The PDK used here is ASAP7 with modified .lib files: the timing, capacitance and power values were changed, while the .lef, .gds and wire RC files are unchanged. All results below are for the modified .lib, and differ from what the original PDK gives.

$ cat src/rtl/trace_fmt_pkg.sv
// trace_fmt_pkg: shared definitions for the CPU trace character emitter.
//   - ASCII constants for the fixed punctuation of a trace line
//   - record type codes (register write / memory store)
//   - emitter state enum
//   - hex / decimal digit-to-ASCII helpers
// Optional build macro: TRACE_EMIT_NEWLINE_EN (S_NL is only reached when it is defined).
package trace_fmt_pkg;

    localparam logic [7:0] CH_CARET  = 8'h5E;  // ^
    localparam logic [7:0] CH_AT     = 8'h40;  // @
    localparam logic [7:0] CH_COLON  = 8'h3A;  // :
    localparam logic [7:0] CH_DOLLAR = 8'h24;  // $
    localparam logic [7:0] CH_STAR   = 8'h2A;  // *
    localparam logic [7:0] CH_LT     = 8'h3C;  // <
    localparam logic [7:0] CH_EQ     = 8'h3D;  // =
    localparam logic [7:0] CH_HASH   = 8'h23;  // #
    localparam logic [7:0] CH_SPACE  = 8'h20;
    localparam logic [7:0] CH_NL     = 8'h0A;

    localparam logic [1:0] TYPE_REG = 2'd1;
    localparam logic [1:0] TYPE_MEM = 2'd2;

    localparam logic [13:0] TIME_MAX = 14'd9999;

    typedef enum logic [4:0] {
        S_IDLE, S_CARET, S_TIME, S_AT, S_PC, S_COLON, S_SPACE, S_SIGIL,
        S_GRF, S_ADDR, S_SP1, S_LT, S_EQ, S_SP2, S_DATA, S_HASH, S_NL
    } emit_state_e;

    function automatic logic [7:0] hex_char(input logic [3:0] n);
        // 'a' - 10 = 8'h57
        return (n < 4'd10) ? (8'h30 + {4'h0, n}) : (8'h57 + {4'h0, n});
    endfunction

    function automatic logic [7:0] dec_char(input logic [3:0] d);
        return 8'h30 + {4'h0, d};
    endfunction

endpackage

$ cat src/rtl/trace_bin2bcd.sv
// trace_bin2bcd: combinational double-dabble, 14-bit binary to four BCD digits.
// Ports:
//   bin_i   [13:0]      binary value (callers keep it <= 9999)
//   bcd_o   [3:0][3:0]  BCD digits, bcd_o[0] is the units digit
//   ndig_o  [2:0]       printed digit count without leading zeros (1..4)
module trace_bin2bcd
    import trace_fmt_pkg::*;
(
    input  logic [13:0]      bin_i,
    output logic [3:0][3:0]  bcd_o,
    output logic [2:0]       ndig_o
);

    logic [29:0] sh;

    always_comb begin
        sh = {16'd0, bin_i};
        for (int i = 0; i < 14; i++) begin
            for (int d = 0; d < 4; d++) begin
                if (sh[14 + 4*d +: 4] >= 4'd5)
                    sh[14 + 4*d +: 4] = sh[14 + 4*d +: 4] + 4'd3;
            end
            sh = sh << 1;
        end
    end

    assign bcd_o = sh[29:14];

    always_comb begin
        if (bcd_o[3] != 4'd0)      ndig_o = 3'd4;
        else if (bcd_o[2] != 4'd0) ndig_o = 3'd3;
        else if (bcd_o[1] != 4'd0) ndig_o = 3'd2;
        else                       ndig_o = 3'd1;  // zero still prints "0"
    end

endmodule

$ cat src/rtl/cpu_trace_emitter.sv
// cpu_trace_emitter: serialises one write-back record into a trace line,
//   "^<time>@<pc>: $<grf> <= <data>#"   (register write)
//   "^<time>@<pc>: *<addr> <= <data>#"  (memory store)
// one ASCII character per char_valid/char_ready handshake.
// Ports:
//   clk, reset (async, active low)
//   req_valid/req_ready + req_type/time/pc/grf/addr/data : record input
//   char/char_valid/char_ready                           : character stream
//   line_done : pulse the cycle after the last character is accepted
//   type_err  : pulse the cycle after an illegal-type record is dropped
// Build macro TRACE_EMIT_NEWLINE_EN: append 8'h0A after '#'.
module cpu_trace_emitter
    import trace_fmt_pkg::*;
(
    input  logic        clk,
    input  logic        reset,
    input  logic        req_valid,
    output logic        req_ready,
    input  logic [1:0]  req_type,
    input  logic [13:0] req_time,
    input  logic [31:0] req_pc,
    input  logic [4:0]  req_grf,
    input  logic [31:0] req_addr,
    input  logic [31:0] req_data,
    output logic [7:0]  char,
    output logic        char_valid,
    input  logic        char_ready,
    output logic        line_done,
    output logic        type_err
);

    emit_state_e state_q, state_d;
    logic [2:0]  cnt_q, cnt_d;
    logic        is_mem_q;
    logic [13:0] time_q;
    logic [31:0] pc_q, addr_q, data_q;
    logic [4:0]  grf_q;
    logic        line_done_q, type_err_q;

    logic            accept, type_ok, hs, last_hs;
    logic [3:0][3:0] t_bcd, g_bcd;
    logic [2:0]      t_nd, g_nd;
    logic            t_last, g_last, h_last;
    logic [1:0]      t_idx, g_idx;
    logic [31:0]     hex_word;
    logic [3:0]      nib;

    assign type_ok = (req_type == TYPE_REG) || (req_type == TYPE_MEM);
    assign accept  = req_valid && req_ready;
    assign hs      = char_valid && char_ready;

    trace_bin2bcd u_time_bcd (.bin_i(time_q),          .bcd_o(t_bcd), .ndig_o(t_nd));
    trace_bin2bcd u_grf_bcd  (.bin_i({9'd0, grf_q}),   .bcd_o(g_bcd), .ndig_o(g_nd));

    // Counter walks digits MSB first; the digit index counts down from ndig-1.
    assign t_last = (cnt_q == t_nd - 3'd1);
    assign g_last = (cnt_q == g_nd - 3'd1);
    assign h_last = (cnt_q == 3'd7);
    assign t_idx  = t_nd[1:0] - 2'd1 - cnt_q[1:0];
    assign g_idx  = g_nd[1:0] - 2'd1 - cnt_q[1:0];

`ifdef TRACE_EMIT_NEWLINE_EN
    assign last_hs = hs && (state_q == S_NL);
`else
    assign last_hs = hs && (state_q == S_HASH);
`endif

    // State register
    always_ff @(posedge clk or negedge reset) begin
        if (!reset) begin
            state_q <= S_IDLE;
            cnt_q   <= 3'd0;
        end else begin
            state_q <= state_d;
            cnt_q   <= cnt_d;
        end
    end

    // Next-state logic; multi-character states clear the counter on exit.
    always_comb begin
        state_d = state_q;
        cnt_d   = cnt_q;
        if (state_q == S_IDLE) begin
            if (accept && type_ok) begin
                state_d = S_CARET;
                cnt_d   = 3'd0;
            end
        end else if (hs) begin
            case (state_q)
                S_CARET: state_d = S_TIME;
                S_TIME:  if (t_last) begin state_d = S_AT; cnt_d = 3'd0; end
                         else cnt_d = cnt_q + 3'd1;
                S_AT:    state_d = S_PC;
                S_PC:    if (h_last) begin state_d = S_COLON; cnt_d = 3'd0; end
                         else cnt_d = cnt_q + 3'd1;
                S_COLON: state_d = S_SPACE;
                S_SPACE: state_d = S_SIGIL;
                S_SIGIL: state_d = is_mem_q ? S_ADDR : S_GRF;
                S_GRF:   if (g_last) begin state_d = S_SP1; cnt_d = 3'd0; end
                         else cnt_d = cnt_q + 3'd1;
                S_ADDR:  if (h_last) begin state_d = S_SP1; cnt_d = 3'd0; end
                         else cnt_d = cnt_q + 3'd1;
                S_SP1:   state_d = S_LT;
                S_LT:    state_d = S_EQ;
                S_EQ:    state_d = S_SP2;
                S_SP2:   state_d = S_DATA;
                S_DATA:  if (h_last) begin state_d = S_HASH; cnt_d = 3'd0; end
                         else cnt_d = cnt_q + 3'd1;
`ifdef TRACE_EMIT_NEWLINE_EN
                S_HASH:  state_d = S_NL;
`else
                S_HASH:  state_d = S_IDLE;
`endif
                default: state_d = S_IDLE;
            endcase
        end
    end

    // Output logic: char is a pure function of registered state, so it
    // holds still whenever the state is frozen by backpressure.
    always_comb begin
        case (state_q)
            S_PC:    hex_word = pc_q;
            S_ADDR:  hex_word = addr_q;
            default: hex_word = data_q;
        endcase
        nib = hex_word[{~cnt_q, 2'b00} +: 4];

        case (state_q)
            S_CARET: char = CH_CARET;
            S_TIME:  char = dec_char(t_bcd[t_idx]);
            S_AT:    char = CH_AT;
            S_PC, S_ADDR, S_DATA: char = hex_char(nib);
            S_COLON: char = CH_COLON;
            S_SPACE, S_SP1, S_SP2: char = CH_SPACE;
            S_SIGIL: char = is_mem_q ? CH_STAR : CH_DOLLAR;
            S_GRF:   char = dec_char(g_bcd[g_idx]);
            S_LT:    char = CH_LT;
            S_EQ:    char = CH_EQ;
            S_HASH:  char = CH_HASH;
            S_NL:    char = CH_NL;
            default: char = 8'h00;
        endcase
        char_valid = (state_q != S_IDLE);
        req_ready  = (state_q == S_IDLE);
    end

    // Record capture; time saturates here so the BCD path never sees > 9999.
    always_ff @(posedge clk or negedge reset) begin
        if (!reset) begin
            is_mem_q <= 1'b0;
            time_q   <= 14'd0;
            pc_q     <= 32'd0;
            grf_q    <= 5'd0;
            addr_q   <= 32'd0;
            data_q   <= 32'd0;
        end else if (accept && type_ok) begin
            is_mem_q <= (req_type == TYPE_MEM);
            time_q   <= (req_time > TIME_MAX) ? TIME_MAX : req_time;
            pc_q     <= req_pc;
            grf_q    <= req_grf;
            addr_q   <= req_addr;
            data_q   <= req_data;
        end
    end

    always_ff @(posedge clk or negedge reset) begin
        if (!reset) begin
            line_done_q <= 1'b0;
            type_err_q  <= 1'b0;
        end else begin
            line_done_q <= last_hs;
            type_err_q  <= accept && !type_ok;
        end
    end

    assign line_done = line_done_q;
    assign type_err  = type_err_q;

endmodule

$ cat config.mk
export PLATFORM = asap7
export DESIGN_NAME = cpu_trace_emitter
export DESIGN_NICKNAME = d
export VERILOG_FILES = /design/src/rtl/trace_fmt_pkg.sv /design/src/rtl/trace_bin2bcd.sv /design/src/rtl/cpu_trace_emitter.sv
export SDC_FILE = /design/constraint.sdc
export NUM_CORES = 1
export LEC_CHECK = 0
export BC_NLDM_LIB_FILES = /design/modified/asap7sc7p5t_AO_RVT_FF_nldm_211120.lib /design/modified/asap7sc7p5t_INVBUF_RVT_FF_nldm_220122.lib /design/modified/asap7sc7p5t_OA_RVT_FF_nldm_211120.lib /design/modified/asap7sc7p5t_SIMPLE_RVT_FF_nldm_211120.lib /design/modified/asap7sc7p5t_SEQ_RVT_FF_nldm_220123.lib
export BUFFER_PORTS_ARGS = -buffer_cell BUFx2_ASAP7_75t_R
export CORE_AREA = 1 1 20.4 20.6
export CORNER = BC
export DETAILED_ROUTE_END_ITERATION = 8
export DIE_AREA = 0 0 21.4 21.6
export PLACE_DENSITY = 0.58
export SKIP_LAST_GASP = 1
export SLEW_MARGIN = 5
export SYNTH_ARGS = -nofsm -noshare
export SYNTH_HDL_FRONTEND = slang
export SYNTH_SLANG_ARGS = --single-unit
export TNS_END_PERCENT = 10
$ cat constraint.sdc
# times in ps, capacitances in fF
create_clock -name clk -period 2310 [get_ports clk]
set_input_delay 115.5 -clock clk [delete_from_list [all_inputs] [get_ports clk]]
set_output_delay 115.5 -clock clk [all_outputs]
set_load 0.5 [all_outputs]
$ cat asap7_excerpts/config.mk
# From asap7/config.mk (excerpt)
# A value set with ?= is a default, which the design's own settings replace.
export DONT_USE_CELLS          = *x1p*_ASAP7* *xp*_ASAP7*
export DONT_USE_CELLS          += SDF* ICG*
export MIN_ROUTING_LAYER       ?= M2
export MIN_CLK_ROUTING_LAYER   ?= M4
export MAX_ROUTING_LAYER       ?= M7
$ cat asap7_excerpts/tech.lef
# From asap7/lef/asap7_tech_1x_201209.lef (excerpt)
LAYER M2
  TYPE ROUTING ;
  DIRECTION HORIZONTAL ;
  WIDTH 0.018 ;
  PITCH 0.045 0.036 ;
END M2
LAYER M3
  TYPE ROUTING ;
  DIRECTION VERTICAL ;
  PITCH 0.036 ;
  WIDTH 0.018 ;
END M3
LAYER M4
  TYPE ROUTING ;
  DIRECTION HORIZONTAL ;
  PITCH 0.048 ;
  WIDTH 0.024 ;
END M4
LAYER M5
  TYPE ROUTING ;
  DIRECTION VERTICAL ;
  PITCH 0.048 ;
  WIDTH 0.024 ;
END M5
LAYER M6
  TYPE ROUTING ;
  DIRECTION HORIZONTAL ;
  PITCH 0.064 ;
  WIDTH 0.032 ;
END M6
LAYER M7
  TYPE ROUTING ;
  DIRECTION VERTICAL ;
  PITCH 0.064 ;
  WIDTH 0.032 ;
  TYPE ROUTING ;
  DIRECTION VERTICAL ;
END M7
# From asap7/lef/asap7sc7p5t_28_R_1x_220121a.lef (excerpt)
SITE asap7sc7p5t
  CLASS CORE ;
  SIZE 0.054 BY 0.270 ;
END asap7sc7p5t
$ cat asap7_excerpts/setRC.tcl
# From asap7/setRC.tcl (excerpt)
# kohm/um and fF/um, for estimates until the routed wires are extracted.
set_layer_rc -layer M2 -resistance 4.62311E-02 -capacitance 1.84542E-01
set_layer_rc -layer M3 -resistance 3.63251E-02 -capacitance 1.53955E-01
set_layer_rc -layer M4 -resistance 2.03083E-02 -capacitance 1.89434E-01
set_layer_rc -layer M5 -resistance 1.93005E-02 -capacitance 1.71593E-01
set_layer_rc -layer M6 -resistance 1.18619E-02 -capacitance 1.76146E-01
set_layer_rc -layer M7 -resistance 1.25311E-02 -capacitance 1.47030E-01
set_wire_rc -signal -resistance 3.23151E-02 -capacitance 1.73323E-01
set_wire_rc -clock -resistance 5.13971E-02 -capacitance 1.44549E-01
$ cat asap7_excerpts/modified/cells.lib
/* modified .lib: these are not the original PDK's values */
/* An excerpt, not the whole library; the values are the modified ones that the flow read. It holds,
   for a selection of cell families, the type with the most instances after synthesis of run 1. Some
   cells of the worst setup path after synthesis of run 1 are included. Some of that path's arcs
   have their delay table, with only the index points near the path's slews and loads. Of an arc's
   conditions, only those that set its delay on the path are kept. The other tables are samples, cut
   to their first index points. Units and nominal conditions, the same in each file, are given once.
   Everything else is left out. */
/* /design/modified/asap7sc7p5t_AO_RVT_FF_nldm_211120.lib (modified) */
library (asap7sc7p5t_AO_RVT_FF_nldm_211120) {
  delay_model : table_lookup;
  capacitive_load_unit (1,ff);
  leakage_power_unit : "1pW";
  time_unit : "1ps";
  voltage_unit : "1V";
  nom_voltage : 0.77;
  lu_table_template (delay_template_7x7_x1) {
    variable_1 : input_net_transition;
    variable_2 : total_output_net_capacitance;
  }
  power_lut_template (power_template_7x7_x1) {
    variable_1 : input_transition_time;
    variable_2 : total_output_net_capacitance;
  }
  cell (AO21x1_ASAP7_75t_R) {
    area : 0.08748;
    leakage_power () {
      value : 41.8277;
    }
    pin (Y) {
      direction : output;
      function : "(A1 * A2) + (B)";
      internal_power () {
        related_pin : "B";
        when : "(!A1 * !A2)";
        rise_power (power_template_7x7_x1) {
          index_1 ("5, 10");
          index_2 ("0.72, 1.44");
          values ( \
            "0.0871941, 0.0912961", \
            "0.0830074, 0.0863828" \
          );
        }
      }
    }
    pin (A1) {
      direction : input;
      capacitance : 0.644808;
    }
    pin (A2) {
      direction : input;
      capacitance : 0.65954;
    }
    pin (B) {
      direction : input;
      capacitance : 0.659842;
    }
  }
  cell (AOI211x1_ASAP7_75t_R) {
    area : 0.17496;
    pin (Y) {
      direction : output;
      function : "(!A1 * !B * !C) + (!A2 * !B * !C)";
      timing () {
        related_pin : "A1";
        timing_sense : negative_unate;
        timing_type : combinational;
        cell_fall (delay_template_7x7_x1) {
          index_1 ("5, 10, 20");
          index_2 ("2.88, 5.76, 11.52, 23.04");
          values ( \
            "28.1035, 44.3757, 76.6168, 140.928", \
            "29.47, 45.6652, 77.9625, 142.236", \
            "32.172, 48.4872, 80.8426, 145.025" \
          );
        }
      }
    }
    pin (A1) {
      direction : input;
      capacitance : 0.952401;
    }
    pin (A2) {
      direction : input;
      capacitance : 1.03688;
    }
    pin (B) {
      direction : input;
      capacitance : 1.01408;
    }
    pin (C) {
      direction : input;
      capacitance : 1.10207;
    }
  }
}
/* /design/modified/asap7sc7p5t_INVBUF_RVT_FF_nldm_220122.lib (modified) */
library (asap7sc7p5t_INVBUF_RVT_FF_nldm_211120) {
  lu_table_template (delay_template_7x7_x1) {
    variable_1 : input_net_transition;
    variable_2 : total_output_net_capacitance;
  }
  cell (BUFx2_ASAP7_75t_R) {
    area : 0.0729;
    leakage_power () {
      value : 70.4527;
    }
    pin (Y) {
      direction : output;
      function : "A";
    }
    pin (A) {
      direction : input;
      capacitance : 0.444322;
    }
  }
  cell (BUFx6f_ASAP7_75t_R) {
    area : 0.1458;
    pin (Y) {
      direction : output;
      function : "A";
      timing () {
        related_pin : "A";
        timing_sense : positive_unate;
        timing_type : combinational;
        cell_rise (delay_template_7x7_x1) {
          index_1 ("5, 10, 20");
          index_2 ("2.88, 5.76, 11.52, 23.04");
          values ( \
            "15.2043, 17.5145, 21.5095, 28.847", \
            "17.3471, 19.6456, 23.6059, 30.9404", \
            "20.7949, 23.1201, 27.0976, 34.4765" \
          );
        }
      }
    }
    pin (A) {
      direction : input;
      capacitance : 1.02653;
    }
  }
  cell (INVx1_ASAP7_75t_R) {
    area : 0.04374;
    leakage_power () {
      value : 15.9819;
    }
    pin (Y) {
      direction : output;
      function : "!A";
    }
    pin (A) {
      direction : input;
      capacitance : 0.560647;
    }
  }
  cell (INVx2_ASAP7_75t_R) {
    area : 0.05832;
    pin (Y) {
      direction : output;
      function : "!A";
      timing () {
        related_pin : "A";
        timing_sense : negative_unate;
        timing_type : combinational;
        cell_fall (delay_template_7x7_x1) {
          index_1 ("5, 10, 20, 40");
          index_2 ("2.88, 5.76");
          values ( \
            "7.25917, 11.2192", \
            "9.0093, 13.0532", \
            "11.5194, 16.5567", \
            "14.7745, 21.5004" \
          );
        }
      }
    }
    pin (A) {
      direction : input;
      capacitance : 1.08277;
    }
  }
}
/* /design/modified/asap7sc7p5t_OA_RVT_FF_nldm_211120.lib (modified) */
library (asap7sc7p5t_OA_RVT_FF_nldm_211120) {
  lu_table_template (delay_template_7x7_x1) {
    variable_1 : input_net_transition;
    variable_2 : total_output_net_capacitance;
  }
  cell (OA211x2_ASAP7_75t_R) {
    area : 0.11664;
    leakage_power () {
      value : 74.7116;
    }
    pin (Y) {
      direction : output;
      function : "(A1 * B * C) + (A2 * B * C)";
    }
    pin (A1) {
      direction : input;
      capacitance : 0.514108;
    }
    pin (A2) {
      direction : input;
      capacitance : 0.541898;
    }
    pin (B) {
      direction : input;
      capacitance : 0.415166;
    }
    pin (C) {
      direction : input;
      capacitance : 0.424898;
    }
  }
  cell (OA31x2_ASAP7_75t_R) {
    area : 0.2187;
    pin (Y) {
      direction : output;
      function : "(A1 * B1) + (A2 * B1) + (A3 * B1)";
      timing () {
        related_pin : "B1";
        timing_sense : positive_unate;
        timing_type : combinational;
        when : "(A1 * A2 * !A3)";
        cell_fall (delay_template_7x7_x1) {
          index_1 ("10, 20, 40");
          index_2 ("1.44, 2.88");
          values ( \
            "17.7864, 20.1007", \
            "20.66, 22.9598", \
            "26.0528, 28.4187" \
          );
        }
      }
    }
    pin (A1) {
      direction : input;
      capacitance : 0.928016;
    }
    pin (A2) {
      direction : input;
      capacitance : 0.932108;
    }
    pin (A3) {
      direction : input;
      capacitance : 1.10076;
    }
    pin (B1) {
      direction : input;
      capacitance : 0.528356;
    }
  }
}
/* /design/modified/asap7sc7p5t_SIMPLE_RVT_FF_nldm_211120.lib (modified) */
library (asap7sc7p5t_SIMPLE_RVT_FF_nldm_250407) {
  lu_table_template (delay_template_7x7) {
    variable_1 : input_net_transition;
    variable_2 : total_output_net_capacitance;
  }
  power_lut_template (power_template_7x7) {
    variable_1 : input_transition_time;
    variable_2 : total_output_net_capacitance;
  }
  cell (AND2x2_ASAP7_75t_R) {
    area : 0.08748;
    cell_leakage_power : 89.5617;
    leakage_power () {
      value : 89.5617;
    }
    pin (Y) {
      direction : output;
      function : "(A * B)";
    }
    pin (A) {
      direction : input;
      capacitance : 0.452422;
    }
    pin (B) {
      direction : input;
      capacitance : 0.461609;
    }
  }
  cell (AND4x1_ASAP7_75t_R) {
    area : 0.10206;
    pin (Y) {
      direction : output;
      function : "(A * B * C * D)";
      timing () {
        related_pin : "B";
        timing_sense : positive_unate;
        timing_type : combinational;
        cell_rise (delay_template_7x7) {
          index_1 ("10, 20, 40");
          index_2 ("0.72, 1.44, 2.88");
          values ( \
            "17.4234, 19.7899, 23.752", \
            "19.0378, 21.3991, 25.3616", \
            "21.5817, 24.011, 28.0586" \
          );
        }
      }
    }
    pin (A) {
      direction : input;
      capacitance : 0.526072;
    }
    pin (B) {
      direction : input;
      capacitance : 0.491087;
    }
    pin (C) {
      direction : input;
      capacitance : 0.489689;
    }
    pin (D) {
      direction : input;
      capacitance : 0.504045;
    }
  }
  cell (MAJx2_ASAP7_75t_R) {
    area : 0.13122;
    cell_leakage_power : 123.116;
    leakage_power () {
      value : 123.116;
    }
    pin (Y) {
      direction : output;
      function : "(A * B) + (A * C) + (B * C)";
      timing () {
        related_pin : "A";
        timing_sense : positive_unate;
        timing_type : combinational;
        cell_rise (delay_template_7x7) {
          index_1 ("5, 10");
          index_2 ("1.44, 2.88, 5.76");
          values ( \
            "13.899, 16.0494, 19.728", \
            "15.107, 17.254, 20.9237" \
          );
        }
      }
    }
    pin (A) {
      direction : input;
      capacitance : 0.726098;
    }
    pin (B) {
      direction : input;
      capacitance : 1.37577;
    }
    pin (C) {
      direction : input;
      capacitance : 1.18477;
    }
  }
  cell (NAND2x1_ASAP7_75t_R) {
    area : 0.08748;
    cell_leakage_power : 61.3392;
    leakage_power () {
      value : 61.3392;
    }
    pin (Y) {
      direction : output;
      function : "(!A) + (!B)";
    }
    pin (A) {
      direction : input;
      capacitance : 0.852394;
    }
    pin (B) {
      direction : input;
      capacitance : 0.853634;
    }
  }
  cell (NAND2x2_ASAP7_75t_R) {
    area : 0.1458;
    pin (Y) {
      direction : output;
      function : "(!A) + (!B)";
      timing () {
        related_pin : "B";
        timing_sense : negative_unate;
        timing_type : combinational;
        cell_rise (delay_template_7x7) {
          index_1 ("40, 80, 160");
          index_2 ("2.88, 5.76, 11.52");
          values ( \
            "24.9704, 33.5045, 46.8726", \
            "33.8695, 45.0749, 62.6422", \
            "47.0527, 61.9217, 85.1619" \
          );
        }
      }
    }
    pin (A) {
      direction : input;
      capacitance : 1.65828;
    }
    pin (B) {
      direction : input;
      capacitance : 1.75519;
    }
  }
  cell (NOR2x1_ASAP7_75t_R) {
    area : 0.08748;
    cell_leakage_power : 32.111;
    leakage_power () {
      value : 32.111;
    }
    pin (Y) {
      direction : output;
      function : "(!A * !B)";
      timing () {
        related_pin : "A";
        timing_sense : negative_unate;
        timing_type : combinational;
        cell_rise (delay_template_7x7) {
          index_1 ("5, 10, 20");
          index_2 ("0.72, 1.44, 2.88");
          values ( \
            "6.24663, 7.9858, 11.3874", \
            "7.36866, 9.16334, 12.5819", \
            "8.8142, 10.9539, 14.7526" \
          );
        }
      }
      internal_power () {
        related_pin : "B";
        rise_power (power_template_7x7) {
          index_1 ("5, 10, 20");
          index_2 ("0.72, 1.44, 2.88");
          values ( \
            "0.541983, 0.554508, 0.564582", \
            "0.528057, 0.538444, 0.552133", \
            "0.525596, 0.530866, 0.539596" \
          );
        }
      }
    }
    pin (A) {
      direction : input;
      capacitance : 0.99139;
    }
    pin (B) {
      direction : input;
      capacitance : 1.00481;
    }
  }
  cell (OR3x1_ASAP7_75t_R) {
    area : 0.08748;
    cell_leakage_power : 48.7805;
    leakage_power () {
      value : 48.7805;
    }
    pin (Y) {
      direction : output;
      function : "(A) + (B) + (C)";
      timing () {
        related_pin : "C";
        timing_sense : positive_unate;
        timing_type : combinational;
        cell_fall (delay_template_7x7) {
          index_1 ("5, 10, 20, 40");
          index_2 ("1.44, 2.88");
          values ( \
            "33.2496, 39.596", \
            "34.5659, 40.9106", \
            "37.0854, 43.4331", \
            "41.0121, 47.5431" \
          );
        }
      }
    }
    pin (A) {
      direction : input;
      capacitance : 0.568715;
    }
    pin (B) {
      direction : input;
      capacitance : 0.533473;
    }
    pin (C) {
      direction : input;
      capacitance : 0.562253;
    }
  }
  cell (TIEHIx1_ASAP7_75t_R) {
    area : 0.04374;
    cell_leakage_power : 0.700525;
    leakage_power () {
      value : 0.700525;
    }
    pin (H) {
      direction : output;
      function : "1";
    }
  }
  cell (XNOR2x1_ASAP7_75t_R) {
    area : 0.17496;
    pin (Y) {
      direction : output;
      function : "(A * B) + (!A * !B)";
      timing () {
        related_pin : "B";
        timing_sense : positive_unate;
        timing_type : combinational;
        when : "A";
        cell_fall (delay_template_7x7) {
          index_1 ("5, 10");
          index_2 ("2.88, 5.76");
          values ( \
            "26.209, 34.9967", \
            "28.6735, 37.4791" \
          );
        }
      }
    }
    pin (A) {
      direction : input;
      capacitance : 1.32816;
    }
    pin (B) {
      direction : input;
      capacitance : 1.3424;
    }
  }
  cell (XNOR2x2_ASAP7_75t_R) {
    area : 0.16038;
    cell_leakage_power : 94.1626;
    leakage_power () {
      value : 94.1626;
    }
    pin (Y) {
      direction : output;
      function : "(A * B) + (!A * !B)";
    }
    pin (A) {
      direction : input;
      capacitance : 0.85497;
    }
    pin (B) {
      direction : input;
      capacitance : 0.801329;
    }
  }
}
/* /design/modified/asap7sc7p5t_SEQ_RVT_FF_nldm_220123.lib (modified) */
library (asap7sc7p5t_SEQ_RVT_FF_nldm_220123) {
  lu_table_template (delay_template_7x7) {
    variable_1 : input_net_transition;
    variable_2 : total_output_net_capacitance;
  }
  power_lut_template (passive_power_template_7x1) {
    variable_1 : input_transition_time;
  }
  cell (DFFASRHQNx1_ASAP7_75t_R) {
    area : 0.37908;
    leakage_power () {
      value : 120.123;
    }
    pin (QN) {
      direction : output;
      function : "IQN";
      timing () {
        related_pin : "CLK";
        timing_sense : non_unate;
        timing_type : rising_edge;
        cell_rise (delay_template_7x7) {
          index_1 ("5, 10");
          index_2 ("0.72, 1.44");
          values ( \
            "42.116, 46.1424", \
            "43.8433, 47.8811" \
          );
        }
      }
    }
    pin (CLK) {
      direction : input;
      capacitance : 0.483026;
      internal_power () {
        when : "(!D * !RESETN * !SETN * !QN)";
        rise_power (passive_power_template_7x1) {
          index_1 ("5, 10");
          values ( \
            "0.250875, 0.247245" \
          );
        }
      }
    }
    pin (D) {
      direction : input;
      capacitance : 0.598492;
    }
    pin (RESETN) {
      direction : input;
      capacitance : 0.770793;
    }
    pin (SETN) {
      direction : input;
      capacitance : 1.11788;
    }
    ff (IQN,IQNN) {
      clear : "!SETN";
      clocked_on : "CLK";
      next_state : "!D";
      preset : "!RESETN";
    }
  }
}
Results with the modified .lib:
Word-level counts from Yosys, hierarchy flattened
Cells that the tools add are included.

cells by class
  divide/modulo/power cells = 0
  add/sub/neg operators = 67
  shift-type cells = 1
  multiplexer cells = 88
  reduce and logical (&&, ||, !) cells = 21
  eq/ne operators = 27
  bitwise operators = 1
  multipliers = 0
  magnitude comparators = 60

operators by type and width
  cell                    number
  $ge A4 B3 Y1 const B    48
  $mux W4                 47
  $add A4 B2 Y4 const B   39
  $pmux W8 S12            1
  $pmux W5 S14            1
  $mux W3                 22
  $pmux W32 S2            1
  $eq A5 B4 Y1 const B    8
  $mux W5                 8
  $shiftx A32 B6 Y4       1
  $reduce_bool A4 Y1      7
  $add A3 B2 Y3 const B   9
  $add A1 B2 Y3 const B   7
  $add A6 B4 Y7 const A   3
  $ge A1 B3 Y1 const B    7
  $eq A5 B3 Y1 const B    4
  $bmux W4 S2             2
  $ne A3 B3 Y1 const B    5
  $gt A14 B14 Y1 const B  1
  $mux W14                1
  $eq A5 B2 Y1 const B    2
  $pmux W3 S3             1
  $add A7 B4 Y8 const A   1
  $mux W8                 1
  27 further kinds        38

word-level totals
  word-level logic and storage cells = 275
  register bits = 126
  ROM bits = 0
  memories = 0
  input bits = 121
  RAM bits = 0
  output and inout bits = 12
  latch bits = 0

Longest topological paths before layout
Gate-level depths: netlist of run 1.

  depth in word-level cells = 36
  mapped depth = 26
  depth with buffers taken out = 19

Modules after synthesis
A second synthesis of run 1 with hierarchy kept.

second synthesis, totals
  cell total of the unflattened synthesis = 1622
  area, all modules = 202.370 sq um

modules (own cells, without submodules)
  module                      cells an instance  times used  sequential area each (sq um)  area each (sq um)
  cpu_trace_emitter           716                1           47.385                        102.993
  trace_bin2bcd (u_grf_bcd)   474                1           0.000                         52.153
  trace_bin2bcd (u_time_bcd)  432                1           0.000                         47.225

Least setup slack after synthesis of run 1
Ideal clock, no wire load.

  path type = reg-to-output
  start = reg time_q[13]
  end = out char[2]
  setup slack = 1457.0 ps
  arrival time = 737.5 ps
  data required time = 2194.5 ps
  cell stages (with the launch flop) = 24
  buffers on the path = 5
  cells stage by stage = DFFASRHQNx1 -> BUFx6f -> INVx2 -> OR3x1 -> AO33x2 -> AOI21x1 -> AO32x1 -> BUFx6f -> AO32x2 -> XNOR2x1 -> OR4x1 -> AND4x1 -> BUFx6f -> AOI211x1 -> NAND2x2 -> AO211x2 -> AO221x1 -> BUFx6f -> AOI21x1 -> OA31x2 -> XNOR2x1 -> BUFx6f -> AO21x1 -> AO221x2

between the ends
  word-level cells in the longest chain between the ends = 36
  elaborated cells on any way between the ends = 141
  those cells by class = 46 x add/sub; 43 x order compare; 49 x mux; 3 x reduce/logical

RTL lines
  element                                               line                                      text
  start, declared                                       cpu_trace_emitter.sv:35                   logic [13:0] time_q;
  start signal, assigned                                cpu_trace_emitter.sv:159                  time_q <= (req_time > TIME_MAX) ? TIME_MAX : req_time;
  $ge A1 B3 Y1 / $add A1 B2 Y3 (equally long branches)  trace_bin2bcd.sv:20, trace_bin2bcd.sv:21
  $mux W3 *                                             trace_bin2bcd.sv:20                       if (sh[14 + 4*d +: 4] >= 4'd5)
  $add A4 B2 Y4 / $ge A4 B3 Y1 (equally long branches)  trace_bin2bcd.sv:21, trace_bin2bcd.sv:20
  $mux W4 *                                             trace_bin2bcd.sv:20
  $add A4 B2 Y4 / $ge A4 B3 Y1 (equally long branches)  trace_bin2bcd.sv:21, trace_bin2bcd.sv:20
  $mux W4                                               trace_bin2bcd.sv:20
  $ge A4 B3 Y1 / $add A4 B2 Y4 (equally long branches)  trace_bin2bcd.sv:20, trace_bin2bcd.sv:21
  $mux W4                                               trace_bin2bcd.sv:20
  (+20 left out)                                        --
  $mux W3                                               trace_bin2bcd.sv:31                       else if (bcd_o[2] != 4'd0) ndig_o = 3'd3;
  $mux W3                                               trace_bin2bcd.sv:30                       if (bcd_o[3] != 4'd0) ndig_o = 3'd4;
  $sub A2 B1 Y2                                         cpu_trace_emitter.sv:59                   assign t_idx = t_nd[1:0] - 2'd1 - cnt_q[1:0];
  $sub A2 B2 Y2                                         cpu_trace_emitter.sv:59
  $bmux W4 S2 *                                         cpu_trace_emitter.sv:131                  S_TIME: char = dec_char(t_bcd[t_idx]);
  $mux W4 (implied by the code) *                       cpu_trace_emitter.sv:131
  $add A6 B4 Y7 *                                       trace_fmt_pkg.sv:36                       return 8'h30 + {4'h0, d};
  $pmux W8 S12 *                                        cpu_trace_emitter.sv:129                  case (state_q)
  end, declared                                         cpu_trace_emitter.sv:25                   output logic [7:0] char,

Mark *: on every way between the ends. The rest lies on a longest branch, timed or not. The select of a mux whose other input is x is not followed.

Worst setup path after layout of run 1
  start = reg time_q[11]
  end = out char[2]

between the ends
  word-level cells in the longest chain between the ends = 32
  elaborated cells on any way between the ends = 126
  those cells by class = 41 x add/sub; 38 x order compare; 44 x mux; 3 x reduce/logical

RTL lines
  element                                               line
  $add A4 B2 Y4 / $ge A4 B3 Y1 (equally long branches)  trace_bin2bcd.sv:21, trace_bin2bcd.sv:20
  $mux W4 *                                             trace_bin2bcd.sv:20
  $add A4 B2 Y4 / $ge A4 B3 Y1 (equally long branches)  trace_bin2bcd.sv:21, trace_bin2bcd.sv:20
  $mux W4                                               trace_bin2bcd.sv:20
  $add A4 B2 Y4 / $ge A4 B3 Y1 (equally long branches)  trace_bin2bcd.sv:21, trace_bin2bcd.sv:20
  $mux W4                                               trace_bin2bcd.sv:20
  $ge A4 B3 Y1 / $add A4 B2 Y4 (equally long branches)  trace_bin2bcd.sv:20, trace_bin2bcd.sv:21
  $mux W4                                               trace_bin2bcd.sv:20
  (+16 left out)                                        --
  $mux W3                                               trace_bin2bcd.sv:31
  $mux W3                                               trace_bin2bcd.sv:30
  $sub A2 B1 Y2                                         cpu_trace_emitter.sv:59
  $sub A2 B2 Y2                                         cpu_trace_emitter.sv:59
  $bmux W4 S2 *                                         cpu_trace_emitter.sv:131
  $mux W4 (implied by the code) *                       cpu_trace_emitter.sv:131
  $add A6 B4 Y7 *                                       trace_fmt_pkg.sv:36
  $pmux W8 S12 *                                        cpu_trace_emitter.sv:129

Marked as above.

Cells and area after synthesis of run 1, for the excerpt's cell types
cells by type
  library cell                   number  area of all instances (sq um)
  AO21x1                         170     14.872
  DFFASRHQNx1                    125     47.385
  NOR2x1                         125     10.935
  BUFx2                          72      5.249
  OA211x2                        55      6.415
  OR3x1                          51      4.461
  NAND2x1                        49      4.287
  INVx1                          48      2.100
  AND2x2                         46      4.024
  AND4x1                         27      2.756
  XNOR2x2                        20      3.208
  AOI211x1                       10      1.750
  OA31x2                         6       1.312
  BUFx6f                         6       0.875
  XNOR2x1                        3       0.525
  MAJx2                          3       0.394
  NAND2x2                        2       0.292
  INVx2                          2       0.117
  TIEHIx1                        1       0.044
  types not in the excerpt (25)  298     37.281
  total                          1119    148.279

Cell delays on the worst setup path before layout of run 1
Ideal clock, no wire load.

launch
  path type = reg-to-output
  launch clock arrival = 0.0 ps

arcs
  library cell  pins       edge in and out  input slew (ps)  fanout  output load (fF)  cell delay (ps)
  DFFASRHQNx1   CLK -> QN  rise -> rise     0.0              1       1.03              42.1
  BUFx6f        A -> Y     rise -> rise     17.7             7       5.40              22.0
  INVx2         A -> Y     rise -> fall     12.3             8       4.31              11.7
  OR3x1         C -> Y     fall -> fall     15.3             2       1.59              36.6
  AO33x2        B2 -> Y    fall -> fall     19.2             2       1.79              46.3
  AOI21x1       A2 -> Y    fall -> rise     17.0             9       6.15              34.1
  AO32x1        A3 -> Y    rise -> rise     57.7             1       1.03              32.6
  BUFx6f        A -> Y     rise -> rise     16.5             9       7.11              22.8
  AO32x2        A2 -> Y    rise -> rise     14.5             6       4.97              40.8
  XNOR2x1       B -> Y     rise -> rise     30.3             3       1.85              30.3
  OR4x1         D -> Y     rise -> rise     29.8             2       1.01              26.5
  AND4x1        B -> Y     rise -> rise     13.8             1       1.03              19.0
  BUFx6f        A -> Y     rise -> rise     10.3             10      7.50              20.9
  AOI211x1      A1 -> Y    rise -> fall     14.8             7       6.27              49.9
  NAND2x2       B -> Y     fall -> rise     91.2             7       5.38              45.9
  AO211x2       C -> Y     rise -> rise     53.7             4       3.19              42.1
  AO221x1       B1 -> Y    rise -> rise     21.3             1       1.03              31.5
  BUFx6f        A -> Y     rise -> rise     16.6             6       5.05              21.4
  AOI21x1       A2 -> Y    rise -> fall     11.8             3       1.59              12.7
  OA31x2        B1 -> Y    fall -> fall     23.8             1       1.34              21.5
  XNOR2x1       B -> Y     fall -> fall     8.3              6       5.66              36.3
  BUFx6f        A -> Y     fall -> fall     46.1             10      6.97              32.9
  AO21x1        A1 -> Y    fall -> fall     14.6             1       0.51              23.0
  AO221x2       A2 -> Y    fall -> fall     8.9              1       0.50              34.4

end of the path
  arrival time = 737.5 ps
  data required time = 2194.5 ps
  setup slack = 1457.0 ps

Results with the modified .lib:
==> summary.md, run 1 <==
| Metric | Value |
|---|---|
| Core region area | 376 um^2 |
| Largest net degree at the start of global routing | 111 |
| Post-synthesis sequential area ratio | 32.0% |
| Vias in the first global route | 10188 |
| Worst hold path depth | 2 |
| Vias | 11549 |
| Hpwl dp | 2600 um |
| Critical path class | register to primary output |
| Dpl ws | 1230 ps |
| Final-report max-slew violation count | 15 |
| TNS Setup | 0 ps |
| Clk slew on worst S/H paths | 16 ps |
| Crit path cell chain | INVx1 > AO21x1 > AO33x2 > AOI21x1 > AO32x1 > AO32x2 > XNOR2x1 > OR4x1 > AND4x1 > AOI211x1 > NAND2x2 > AO211x2 > AOI221x1 > AOI22x1 > OA31x2 > XNOR2x1 > NOR2x1 > AO21x1 > AO221x2 > BUFx2 |
| DRC | 0 |
| Overflow after GRT | 0 |
| Relative slew slack | -1.05% |
| Ant diodes | 0 |
| Violated checks | max-slew violations |
| Largest area contributor in the netlist | DFFASRHQNx1 |
| Minimum clock period | 1174 ps |
| Die height | 21.6 um |
| Final hold violations | 0 |
| Final instance area | 167 um^2 |
| Routability congestion estimate | 0.549 |
| Yosys cell types | 44 |
| Total GRT Usage | 9.04% |
| CTS tree | built |
| Post-cts sizing count | 0 |
| Slew @ Worst Pin | 323 ps |
| R2R Setup Slk | 1387 ps |
| Dominant synthesized flop cell | DFFASRHQNx1 |
| Reg2reg start | time_q[11] |
| Routed wire length per instance | 2.40 um |
| CTS Buffer Depth | 2 |
| Delay-heaviest family, CP | compound AO/OA/AOI/OAI gates |
| First-pass GRT wire length | 5380 um |
| Cells after Synth | 1119 |
| Register Area | 47.4 um^2 |
| DIE WIDTH | 21.4 um |
| Io pins | 133 |
| Number of setup violations in the final report | 0 |
| #FFs+latches synth | 125 |
| Commonest cells after routing, fill and taps aside | 170 x AO21x1, 130 x BUFx2, 125 x DFFASRHQNx1, 125 x TIEHIx1, 124 x NOR2x1 |
| Share of cells above drive strength 1 | 32.1% |
| Slowest-stage cell, CP | DFFASRHQNx1 |
| CTS Buf Count | 17 |
| Run status | complete, but fails checks |
| Worst R2R Path Depth | 19 |
| CP max FO | 25 |
| Hold buffers post-CTS | 0 |
| RSZ-0062 raised after global routing | false |
| Fin crit share | 50.8% |
| Min-Delay Startpoint | req_valid |
| Final setup skew | 4.19 ps |
| Synth area leaders | DFFASRHQNx1 32%, AO21x1 10%, NOR2x1 7.4%, OA211x2 4.3%, OA22x2 3.8% |
| Nets@finish | 1430 |
| Area after DPL | 161 um^2 |
| Commonest non-fill, non-tap cell in the layout | AO21x1 |
| Crit path launch type | register |
| Post-CTS Setup Inserts | 0 |
| Hold EP | type_err |
| Crit path setup slack, layout | 1136 ps |
| FMAX | 852 MHz |
| Crit path buf inv count | 2 |
| Synth warnings | 1 |
| Routed Antenna Nets | 0 |
| CTS sink count | 125 |
| M3 wire length | 1620 um |
| DR vias/cell | 7.88 |
| Hold WC Path Type | input pin to register |
| Area delta synth->final | 12.8% |
| Slowest cell delay on critical path | 112 ps |
| Arrival @ worst endpoint | 1058 ps |
| IO buf count | 131 |
| Mapped Area | 148 um^2 |
| H-tree levels | 4 |
| Initial core utilization | 39.5% |
| Syn Area/Cell | 0.133 um^2 |
| Final wirelength | 3520 um |
| Required @ worst endpoint | 2195 ps |
| Clock root cell | BUFx4 |
| M2 WL | 1510 um |
| Rows | 72 |
| MaxCap Viol Count | 0 |
| Share of the synthesized area in the top cell type | 32.0% |
| CP Capture Type | primary output |
| Detailed Routing Iterations Pass 1 | 4 |
| WL M4 | 321 um |
| Die ar. | 462 um^2 |
| DR iter-0 viols | 412 |
| Fillers | 1989 |
| Async set-reset flop share out of synthesis | 100% |
| Area taken by multi-input logic gates | 91.6 um^2 |
| R2r endpoint | cnt_q[1] |
| Worst-Skew Late Latency | 80 ps |
[how the worst max path moves through the flow]
| stage | start | end | slack, ps | depth (start not counted) |
|---|---|---|---|---|
| 3_3_place_gp | time_q[11] | char[3] | 1242 | 20 |
| 3_5_place_dp | time_q[11] | char[2] | 1230 | 20 |
| 4_1_cts | time_q[11] | char[2] | 1139 | 20 |
| 5_1_grt | time_q[11] | char[2] | 1087 | 20 |
| 2_1_floorplan | time_q[13] | char[2] | 1457 | 23 |
| 6_report | time_q[11] | char[2] | 1136 | 20 |
[flip-flops by register name (all words and copies together), names as in the netlist]
name and flops:
addr_q 32, cnt_q 3, data_q 32, grf_q 5
is_mem_q 1, line_done 1, pc_q 32, state_q 4
time_q 14, type_err 1
[kinds of logic after synthesis]
kind of cell,share of synthesized area [%]
compound gates,33.5
xor+xnor,2.95
fa+ha+maj,0.265
buf+inv,6.27
flops,32.0
other cells,0.0590
simple gates,25.0
[stage by stage]
| stage | utilization [%] | hold slack, ps | cells |
|---|---|---|---|
| finish | 44.5 | 46.7 | 1466 |
| global route | 44.5 | 41.9 | 1466 |
| CTS | 44.5 | 43.4 | 1466 |
| detailed placement | 42.8 | 52.5 | 1434 |
| global placement | 42.8 | 53.0 | 1434 |
| floorplan | - | 49.5 | 1243 |
[cell type report]
type / count / area share (%)
clock buffer: 24 / 2.94
sequential: 125 / 28.3
clock inverter: 8 / 0.880
tie: 126 / 3.29
timing repair buffer: 136 / 6.01
tap: 144 / 2.51
inverter: 50 / 1.32
multi-input combinational: 853 / 54.7
[cell usage after synthesis (2+ instances only)]
master,instances
AO22x1,7
AND3x1,33
NAND2x1,49
MAJx2,3
OA22x2,39
NAND2x2,2
NOR2x1,125
OR5x1,6
AND2x2,46
OR2x2,17
NAND3x1,7
NOR3x1,7
AOI211x1,10
INVx2,2
OA21x2,41
XNOR2x1,3
XNOR2x2,20
AOI21x1,22
AO32x1,9
AOI22x1,7
DFFASRHQNx1,125
AND5x1,6
OA31x2,6
OAI21x1,15
AOI221x1,5
BUFx6f,6
AO21x1,170
OR3x1,51
BUFx2,72
OAI22x1,6
AO31x2,7
AO221x1,13
AO211x2,10
OR4x1,22
AND4x1,27
XOR2x2,4
BUFx3,11
INVx1,48
OA211x2,55
[per-layer routing]
layer | part of all wire [%] | GRT usage [%] | vias to the layer above
M1 | - | - | 4346
M2 | 43 | 23.5 | 6445
M6 | 0 | 0 | 0
M5 | 2.1 | 1.43 | 0
M3 | 46 | 16.9 | 672
M7 | 0 | 0 | -
M4 | 9.1 | 2.40 | 86
Power of run 1 is left out: the tool's default activity adds up to more than one toggle a clock period on the data nets, which glitch-free logic cannot reach.
==> run 2: changes to the inputs <==
--- a/config.mk
+++ b/config.mk
@@ -5,13 +5,14 @@
 export SDC_FILE = /design/constraint.sdc
 export NUM_CORES = 1
 export LEC_CHECK = 0
+export ABC_AREA = 1
 export BC_NLDM_LIB_FILES = /design/modified/asap7sc7p5t_AO_RVT_FF_nldm_211120.lib /design/modified/asap7sc7p5t_INVBUF_RVT_FF_nldm_220122.lib /design/modified/asap7sc7p5t_OA_RVT_FF_nldm_211120.lib /design/modified/asap7sc7p5t_SIMPLE_RVT_FF_nldm_211120.lib /design/modified/asap7sc7p5t_SEQ_RVT_FF_nldm_220123.lib
 export BUFFER_PORTS_ARGS = -buffer_cell BUFx2_ASAP7_75t_R
-export CORE_AREA = 1 1 20.4 20.6
+export CORE_AREA = 1 1 19.5 19.7
 export CORNER = BC
 export DETAILED_ROUTE_END_ITERATION = 8
-export DIE_AREA = 0 0 21.4 21.6
-export PLACE_DENSITY = 0.58
+export DIE_AREA = 0 0 20.5 20.7
+export PLACE_DENSITY = 0.6
 export SKIP_LAST_GASP = 1
 export SLEW_MARGIN = 5
 export SYNTH_ARGS = -nofsm -noshare
==> constraint.sdc (replaced) <==
# times in ps, capacitances in fF
create_clock -name clk -period 1030 [get_ports clk]
set_input_delay 51.5 -clock clk [delete_from_list [all_inputs] [get_ports clk]]
set_output_delay 51.5 -clock clk [all_outputs]
set_load 0.5 [all_outputs]
Results with the modified .lib:
==> summary.md, run 2 <==
| Metric | Value |
|---|---|
| Synth top cells by count | 195 x INVx1, 158 x NOR2x1, 143 x AO21x1 |
| FMAX | 1070 MHz |
| Slowest-stage cell, CP | DFFASRHQNx1 |
| CP Capture Type | primary output |
| Most common cell in the netlist | INVx1 |
| Relative slew slack | 24.6% (+26 points) |
| Cells after Synth | 1129 (+0.89%) |
| Mapped Area | 135 um^2 (-9.0%) |
| Synth area leaders | DFFASRHQNx1 35%, NOR2x1 10%, AO21x1 9.3%, OAI21x1 9.1%, AND3x1 7.4% |
| CTS Buffer Depth | 2 (unchanged) |
| Routability congestion estimate | 0.552 (+0.58%) |
| DR vias/cell | 6.60 (-16%) |
| Worst-Skew Late Latency | 81 ps (+2 ps) |
| Routed wire length per instance | 1.84 um (-23%) |
| Run status | completed |
| Clock root cell | BUFx4 |
| Crit path launch type | register |
| Post-CTS Setup Inserts | 0 (unchanged) |
| Yosys cell types | 35 (-20%) |
| CTS tree | built |
| DR iter-0 viols | 268 (-35%) |
| #FFs+latches synth | 125 (unchanged) |
| CP max FO | 10 (-60%) |
| Post-synthesis sequential area ratio | 35.1% (+3.1 points) |
| Io pins | 133 (unchanged) |
| Final setup skew | 5.84 ps (+1.65 ps) |
| RSZ-0062 raised after global routing | false |
| Hold buffers post-CTS | 111 (+111) |
| Final-report max-slew violation count | 0 (-15) |
| Post-cts sizing count | 0 (unchanged) |
| CTS Buf Count | 17 (unchanged) |
| Share of cells above drive strength 1 | 28.9% (-3.1 points) |
| DRC | 0 (unchanged) |
| Overflow after GRT | 0 (unchanged) |
| Largest net degree at the start of global routing | 79 (-29%) |
| Final hold violations | 0 (unchanged) |
| Die height | 20.7 um (-4.2%) |
| CP most frequent cell | NOR2x1 |
| Clk slew on worst S/H paths | 18 ps (+2 ps) |
| Area delta synth->final | 22.2% |
| Top Registers | addr_q (32), data_q (32), pc_q (32) |
| Hpwl dp | 2260 um (-13%) |
| Slowest cell delay on critical path | 68 ps (-44 ps) |
| Hold WC Path Type | input pin to asynchronous set/reset pin |
| Worst hold margin | 2.01 ps (-44.7 ps) |
| Slew @ Worst Pin | 241 ps (-81.9 ps) |
| Dominant synthesized flop cell | DFFASRHQNx1 |
| CTS sink count | 125 (unchanged) |
| DIE WIDTH | 20.5 um (-4.2%) |
| Share of the synthesized area in the top cell type | 35.1% (+3.1 points) |
| Required @ worst endpoint | 979 ps (-1216 ps) |
| Rows | 68 (-5.6%) |
| Vias | 10679 (-7.5%) |
| Minimum clock period | 937 ps |
| Async set-reset flop share out of synthesis | 100% (unchanged) |
| Core Util, Final | 48.7% (+4.1 points) |
| Routed Antenna Nets | 0 (unchanged) |
| IO buf count | 131 (unchanged) |
| Commonest non-fill, non-tap cell in the layout | BUFx2 |
| Number of setup violations in the final report | 0 (unchanged) |
| Critical path class | register to primary output |
| Syn Area/Cell | 0.120 um^2 (-9.8%) |
| Area after DPL | 150 um^2 (-6.6%) |
| Commonest cells after routing, fill and taps aside | 246 x BUFx2, 194 x INVx1, 158 x NOR2x1 |
| Core region area | 339 um^2 (-9.8%) |
| Fin crit share | 91.0% |
| Arrival @ worst endpoint | 886 ps (-173 ps) |
| Nets@finish | 1591 (+11%) |
| First-pass GRT wire length | 4790 um (-11%) |
| Largest area contributor in the netlist | DFFASRHQNx1 |
| Vias in the first global route | 9828 (-3.5%) |
| H-tree levels | 4 (unchanged) |
| Initial core utilization | 39.8% (+0.36 points) |
| Final instance area | 165 um^2 (-1.4%) |
| Die ar. | 424 um^2 (-8.2%) |
| MaxCap Viol Count | 0 (unchanged) |
| Final wirelength | 2980 um (-15%) |
| Detailed Routing Iterations Pass 1 | 4 (unchanged) |
| Total GRT Usage | 8.74% (-0.30 points) |
| Synth warnings | 1 (unchanged) |
| Ant diodes | 0 (unchanged) |
| TNS Setup | 0 ps (unchanged) |
## run 2: changes by cell type in the layout (fill, tap and decap cells not counted), moves of 17 or more
cell | before | now
AND2x2 | 46 | 64
AND3x1 | 33 | 114
AND4x1 | 27 | 4
AO21x1 | 170 | 143
BUFx2 | 130 | 246
INVx1 | 48 | 194
NAND2x1 | 49 | 25
NOR2x1 | 124 | 158
OA211x2 | 55 | 16
OA21x2 | 41 | 23
OA22x2 | 39 | 12
OAI21x1 | 15 | 105
OR3x1 | 51 | 0
OR4x1 | 22 | 5
## run 2: layout make-up
class                   count  area [um^2]
clock buffers              19         4.01
clock inverters            13         2.20
fillers                  1837          174
inverters                 202         8.95
multi-input cells         746         74.5
flip-flops and latches    125         47.4
well taps                 136         3.97
tie cells                 126         5.51
repair buffers            252         18.5
## run 2: worst paths after layout
check / from / endpoint / slack [ps] / cells past startpoint
max: time_q[13] / char[1] / 93 / 45
max reg2reg: time_q[13] / state_q[2] / 220 / 43
min: reset / addr_q[5] / 2 / 2
max in group asynchronous: reset / data_q[6] / 855 / 3
min reg2reg: time_q[10] / time_q[10] / 51 / 1
min in group clk: req_time[8] / time_q[8] / 4 / 4
## run 2: logic make-up (layout without fill, tap and decap cells)
logic type             count (synthesis)  after routing  share of synthesized area, %
AO/OA/AOI/OAI                        339            339                          26.8
other                                  2            126                        0.0648
AND/OR/NAND/NOR                      398            398                          27.3
buffers and inverters                256            486                          9.64
flip-flops                           125            125                          35.1
XOR/XNOR                               9              9                          1.07
## run 2: metrics by stage
| step | worst slack [ps] | cells |
|---|---|---|
| final | 93.0 | 1619 |
| after global routing | 43.0 | 1619 |
| after CTS | 91.4 | 1614 |
| after floorplan | 256 | 1253 |
| after global placement | 201 | 1471 |
| after detailed placement | 180 | 1471 |
## run 2: routing by layer
| metal | global-route usage [%] | routed length, um |
|---|---|---|
| M6 | 0 | 0 |
| M2 | 21.6 | 1230 |
| M7 | 0 | 0 |
| M5 | 2.37 | 96 |
| M4 | 2.17 | 234 |
| M3 | 16.8 | 1420 |
## run 2: worst max-delay path: cells and delay by family, from the launching register on
kind | cells | cell delay (ps)
flip-flops | 1 | 68
AND/OR/NAND/NOR | 26 | 393
buffers and inverters | 5 | 69
AO/OA/AOI/OAI | 14 | 261
Power of run 2 is left out for the same reason.
==> run 3: changes to the inputs <==
--- a/config.mk
+++ b/config.mk
@@ -5,13 +5,13 @@
 export SDC_FILE = /design/constraint.sdc
 export NUM_CORES = 1
 export LEC_CHECK = 0
-export ABC_AREA = 1
+export ABC_AREA = 0
 export BC_NLDM_LIB_FILES = /design/modified/asap7sc7p5t_AO_RVT_FF_nldm_211120.lib /design/modified/asap7sc7p5t_INVBUF_RVT_FF_nldm_220122.lib /design/modified/asap7sc7p5t_OA_RVT_FF_nldm_211120.lib /design/modified/asap7sc7p5t_SIMPLE_RVT_FF_nldm_211120.lib /design/modified/asap7sc7p5t_SEQ_RVT_FF_nldm_220123.lib
 export BUFFER_PORTS_ARGS = -buffer_cell BUFx2_ASAP7_75t_R
-export CORE_AREA = 1 1 19.5 19.7
+export CORE_AREA = 1 1 20.4 20.6
 export CORNER = BC
 export DETAILED_ROUTE_END_ITERATION = 8
-export DIE_AREA = 0 0 20.5 20.7
+export DIE_AREA = 0 0 21.4 21.6
 export PLACE_DENSITY = 0.6
 export SKIP_LAST_GASP = 1
 export SLEW_MARGIN = 5
Results with the modified .lib:
==> summary.md, run 3 (synthesis results as in run 1) <==
| Metric | Value |
|---|---|
| Clk slew on worst S/H paths | 15 ps (-3 ps) |
| Ant diodes | 0 (unchanged) |
| H-tree levels | 4 (unchanged) |
| Final hold violations | 5 (+5) |
| Run status | complete, but fails checks |
| Total GRT Usage | 9.33% (+0.58 points) |
| Cells after DPL | 1441 (-2.0%) |
| Number of setup violations in the final report | 0 (unchanged) |
| DIE WIDTH | 21.4 um (+4.4%) |
| Vias | 12103 (+13%) |
| Crit path cell chain | BUFx3 > NOR2x1 > AO33x2 > AOI21x1 > AO32x1 > AO32x2 > BUFx3 > OR3x1 > NAND2x1 > AOI21x1 > OR5x1 > NAND2x1 > AO21x1 > AOI221x1 > AOI22x1 > OA31x2 > XNOR2x2 > AO21x1 > AO221x2 > BUFx2 |
| Required @ worst endpoint | 979 ps (about the same) |
| CTS Buf Count | 17 (unchanged) |
| CP max FO | 15 (+5) |
| Final setup skew | 3.77 ps (-2.07 ps) |
| Largest net degree at the start of global routing | 91 (+15%) |
| CTS sink count | 125 (unchanged) |
| Worst-Skew Late Latency | 80 ps (about the same) |
| FMAX | 1030 MHz (-3.3%) |
| Fin crit share | 94.0% (+3.1 points) |
| Top Registers | addr_q (32), data_q (32), pc_q (32) |
| TNS Setup | 0 ps (unchanged) |
| Minimum clock period | 969 ps (+31.7 ps) |
| Routed wire length per instance | 2.25 um (+22%) |
| Share of cells above drive strength 1 | 38.7% (+9.7 points) |
| Commonest cells after routing, fill and taps aside | 259 x BUFx2, 170 x AO21x1, 125 x DFFASRHQNx1, 125 x TIEHIx1, 124 x NOR2x1 |
| Area delta synth->final | 18.9% |
| DR vias/cell | 7.55 (+14%) |
| Hpwl dp | 2610 um (+15%) |
| DRC | 0 (unchanged) |
| MaxCap Viol Count | 0 (unchanged) |
| Nets@finish | 1569 (-1.4%) |
| CTS tree | built |
| Die height | 21.6 um (+4.3%) |
| Hold WC Path Type | input pin to asynchronous set/reset pin |
| Core region area | 376 um^2 (+11%) |
| Slew @ Worst Pin | 232 ps (-9.71 ps) |
| Overflow after GRT | 0 (unchanged) |
| Dpl ws | 74.2 ps (-106 ps) |
| Crit path launch type | register |
| Routability congestion estimate | 0.567 (+2.7%) |
| Commonest non-fill, non-tap cell in the layout | BUFx2 |
| Post-route non-filler standard cell count | 1603 (-0.99%) |
| Rows | 72 (+5.9%) |
| Slowest-stage cell, CP | DFFASRHQNx1 |
| Final-report max-slew violation count | 0 (unchanged) |
| First-pass GRT wire length | 5600 um (+17%) |
| Vias in the first global route | 10858 (+10%) |
| RSZ-0062 raised after global routing | false |
| Worst hold margin | -4.53 ps (-6.54 ps) |
| Critical path class | register to primary output |
| Relative slew slack | 27.6% (+3.0 points) |
| Slowest cell delay on critical path | 77 ps (+9 ps) |
| DR iter-0 viols | 389 (+45%) |
| Initial core utilization | 39.5% (-0.36 points) |
| Io pins | 133 (unchanged) |
| Arrival @ worst endpoint | 917 ps (+32 ps) |
| Clock root cell | BUFx4 |
| Die ar. | 462 um^2 (+8.9%) |
| Detailed Routing Iterations Pass 1 | 3 (-1) |
| Final wirelength | 3600 um (+21%) |
| Crit path setup slack, layout | 61.3 ps (-31.7 ps) |
| Fillers | 1888 (+2.8%) |
| CP Capture Type | primary output |
| CTS Buffer Depth | 2 (unchanged) |
| IO buf count | 131 (unchanged) |
| Violated checks | negative hold slack |
| Routed Antenna Nets | 0 (unchanged) |
[run 3: changes by cell type in the layout (fill, tap and decap cells not counted), moves of 17 or more]
cell / change
AND2x2: -18
AND3x1: -81
AND4x1: +23
AO21x1: +27
INVx1: -148
NAND2x1: +24
NOR2x1: -34
OA211x2: +39
OA21x2: +18
OA22x2: +27
OAI21x1: -90
OR3x1: +51
OR4x1: +17
[run 3: final cells by class]
type,instances,area [um^2],share of cell area (%)
flip-flops and latches,125,47.4,26.9
tie cells,126,5.51,3.12
inverters,50,2.25,1.27
well taps,144,4.20,2.38
repair buffers,275,20.3,11.5
multi-input cells,853,91.5,51.9
clock buffers,25,4.75,2.69
clock inverters,5,0.394,0.223
[run 3: worst paths after layout]
path | from | endpoint | slack, ps | depth (start not counted)
worst max-delay path | time_q[11] | char[2] | 61 | 20
worst min-delay path | reset | pc_q[10] | -5 | 1
worst max register to register | time_q[11] | cnt_q[1] | 231 | 19
worst min register to register | pc_q[17] | pc_q[17] | 56 | 2
max in group asynchronous | reset | data_q[17] | 847 | 2
min in group clk | req_time[1] | time_q[1] | 5 | 3
[run 3: worst max-delay path: cells and delay by family, from the launching register on]
family                 cells  cell delay [ps]
AO/OA/AOI/OAI             11              426
AND/OR/NAND/NOR            5              161
buffers and inverters      3              105
XOR/XNOR                   1               60
flip-flops                 1               77
[run 3: stage by stage]
stage	instance area [um^2]	utilization [%]
final	176	46.9
after global routing	176	46.9
after CTS	176	46.7
after detailed placement	162	43.0
after global placement	162	43.0
after floorplan	154	-
[run 3: what timing repair did]
action                                  4_1_cts  5_1_grt
endpoints found under the hold margin       114        9
endpoints found under the setup margin        3        4
gates resized for setup                       0        3
setup buffers                                 1        2
pin swaps                                     1        1
hold buffers                                120        9
[run 3: layer usage]
layer	global-route usage, %	vias to the layer above	wire length [um]
M1	-	4621	-
M2	24.0	6718	1540
M3	17.9	682	1690
M4	2.27	82	306
M5	1.27	0	64
M6	0	0	0
M7	0	-	0
Power of run 3 is left out for the same reason.
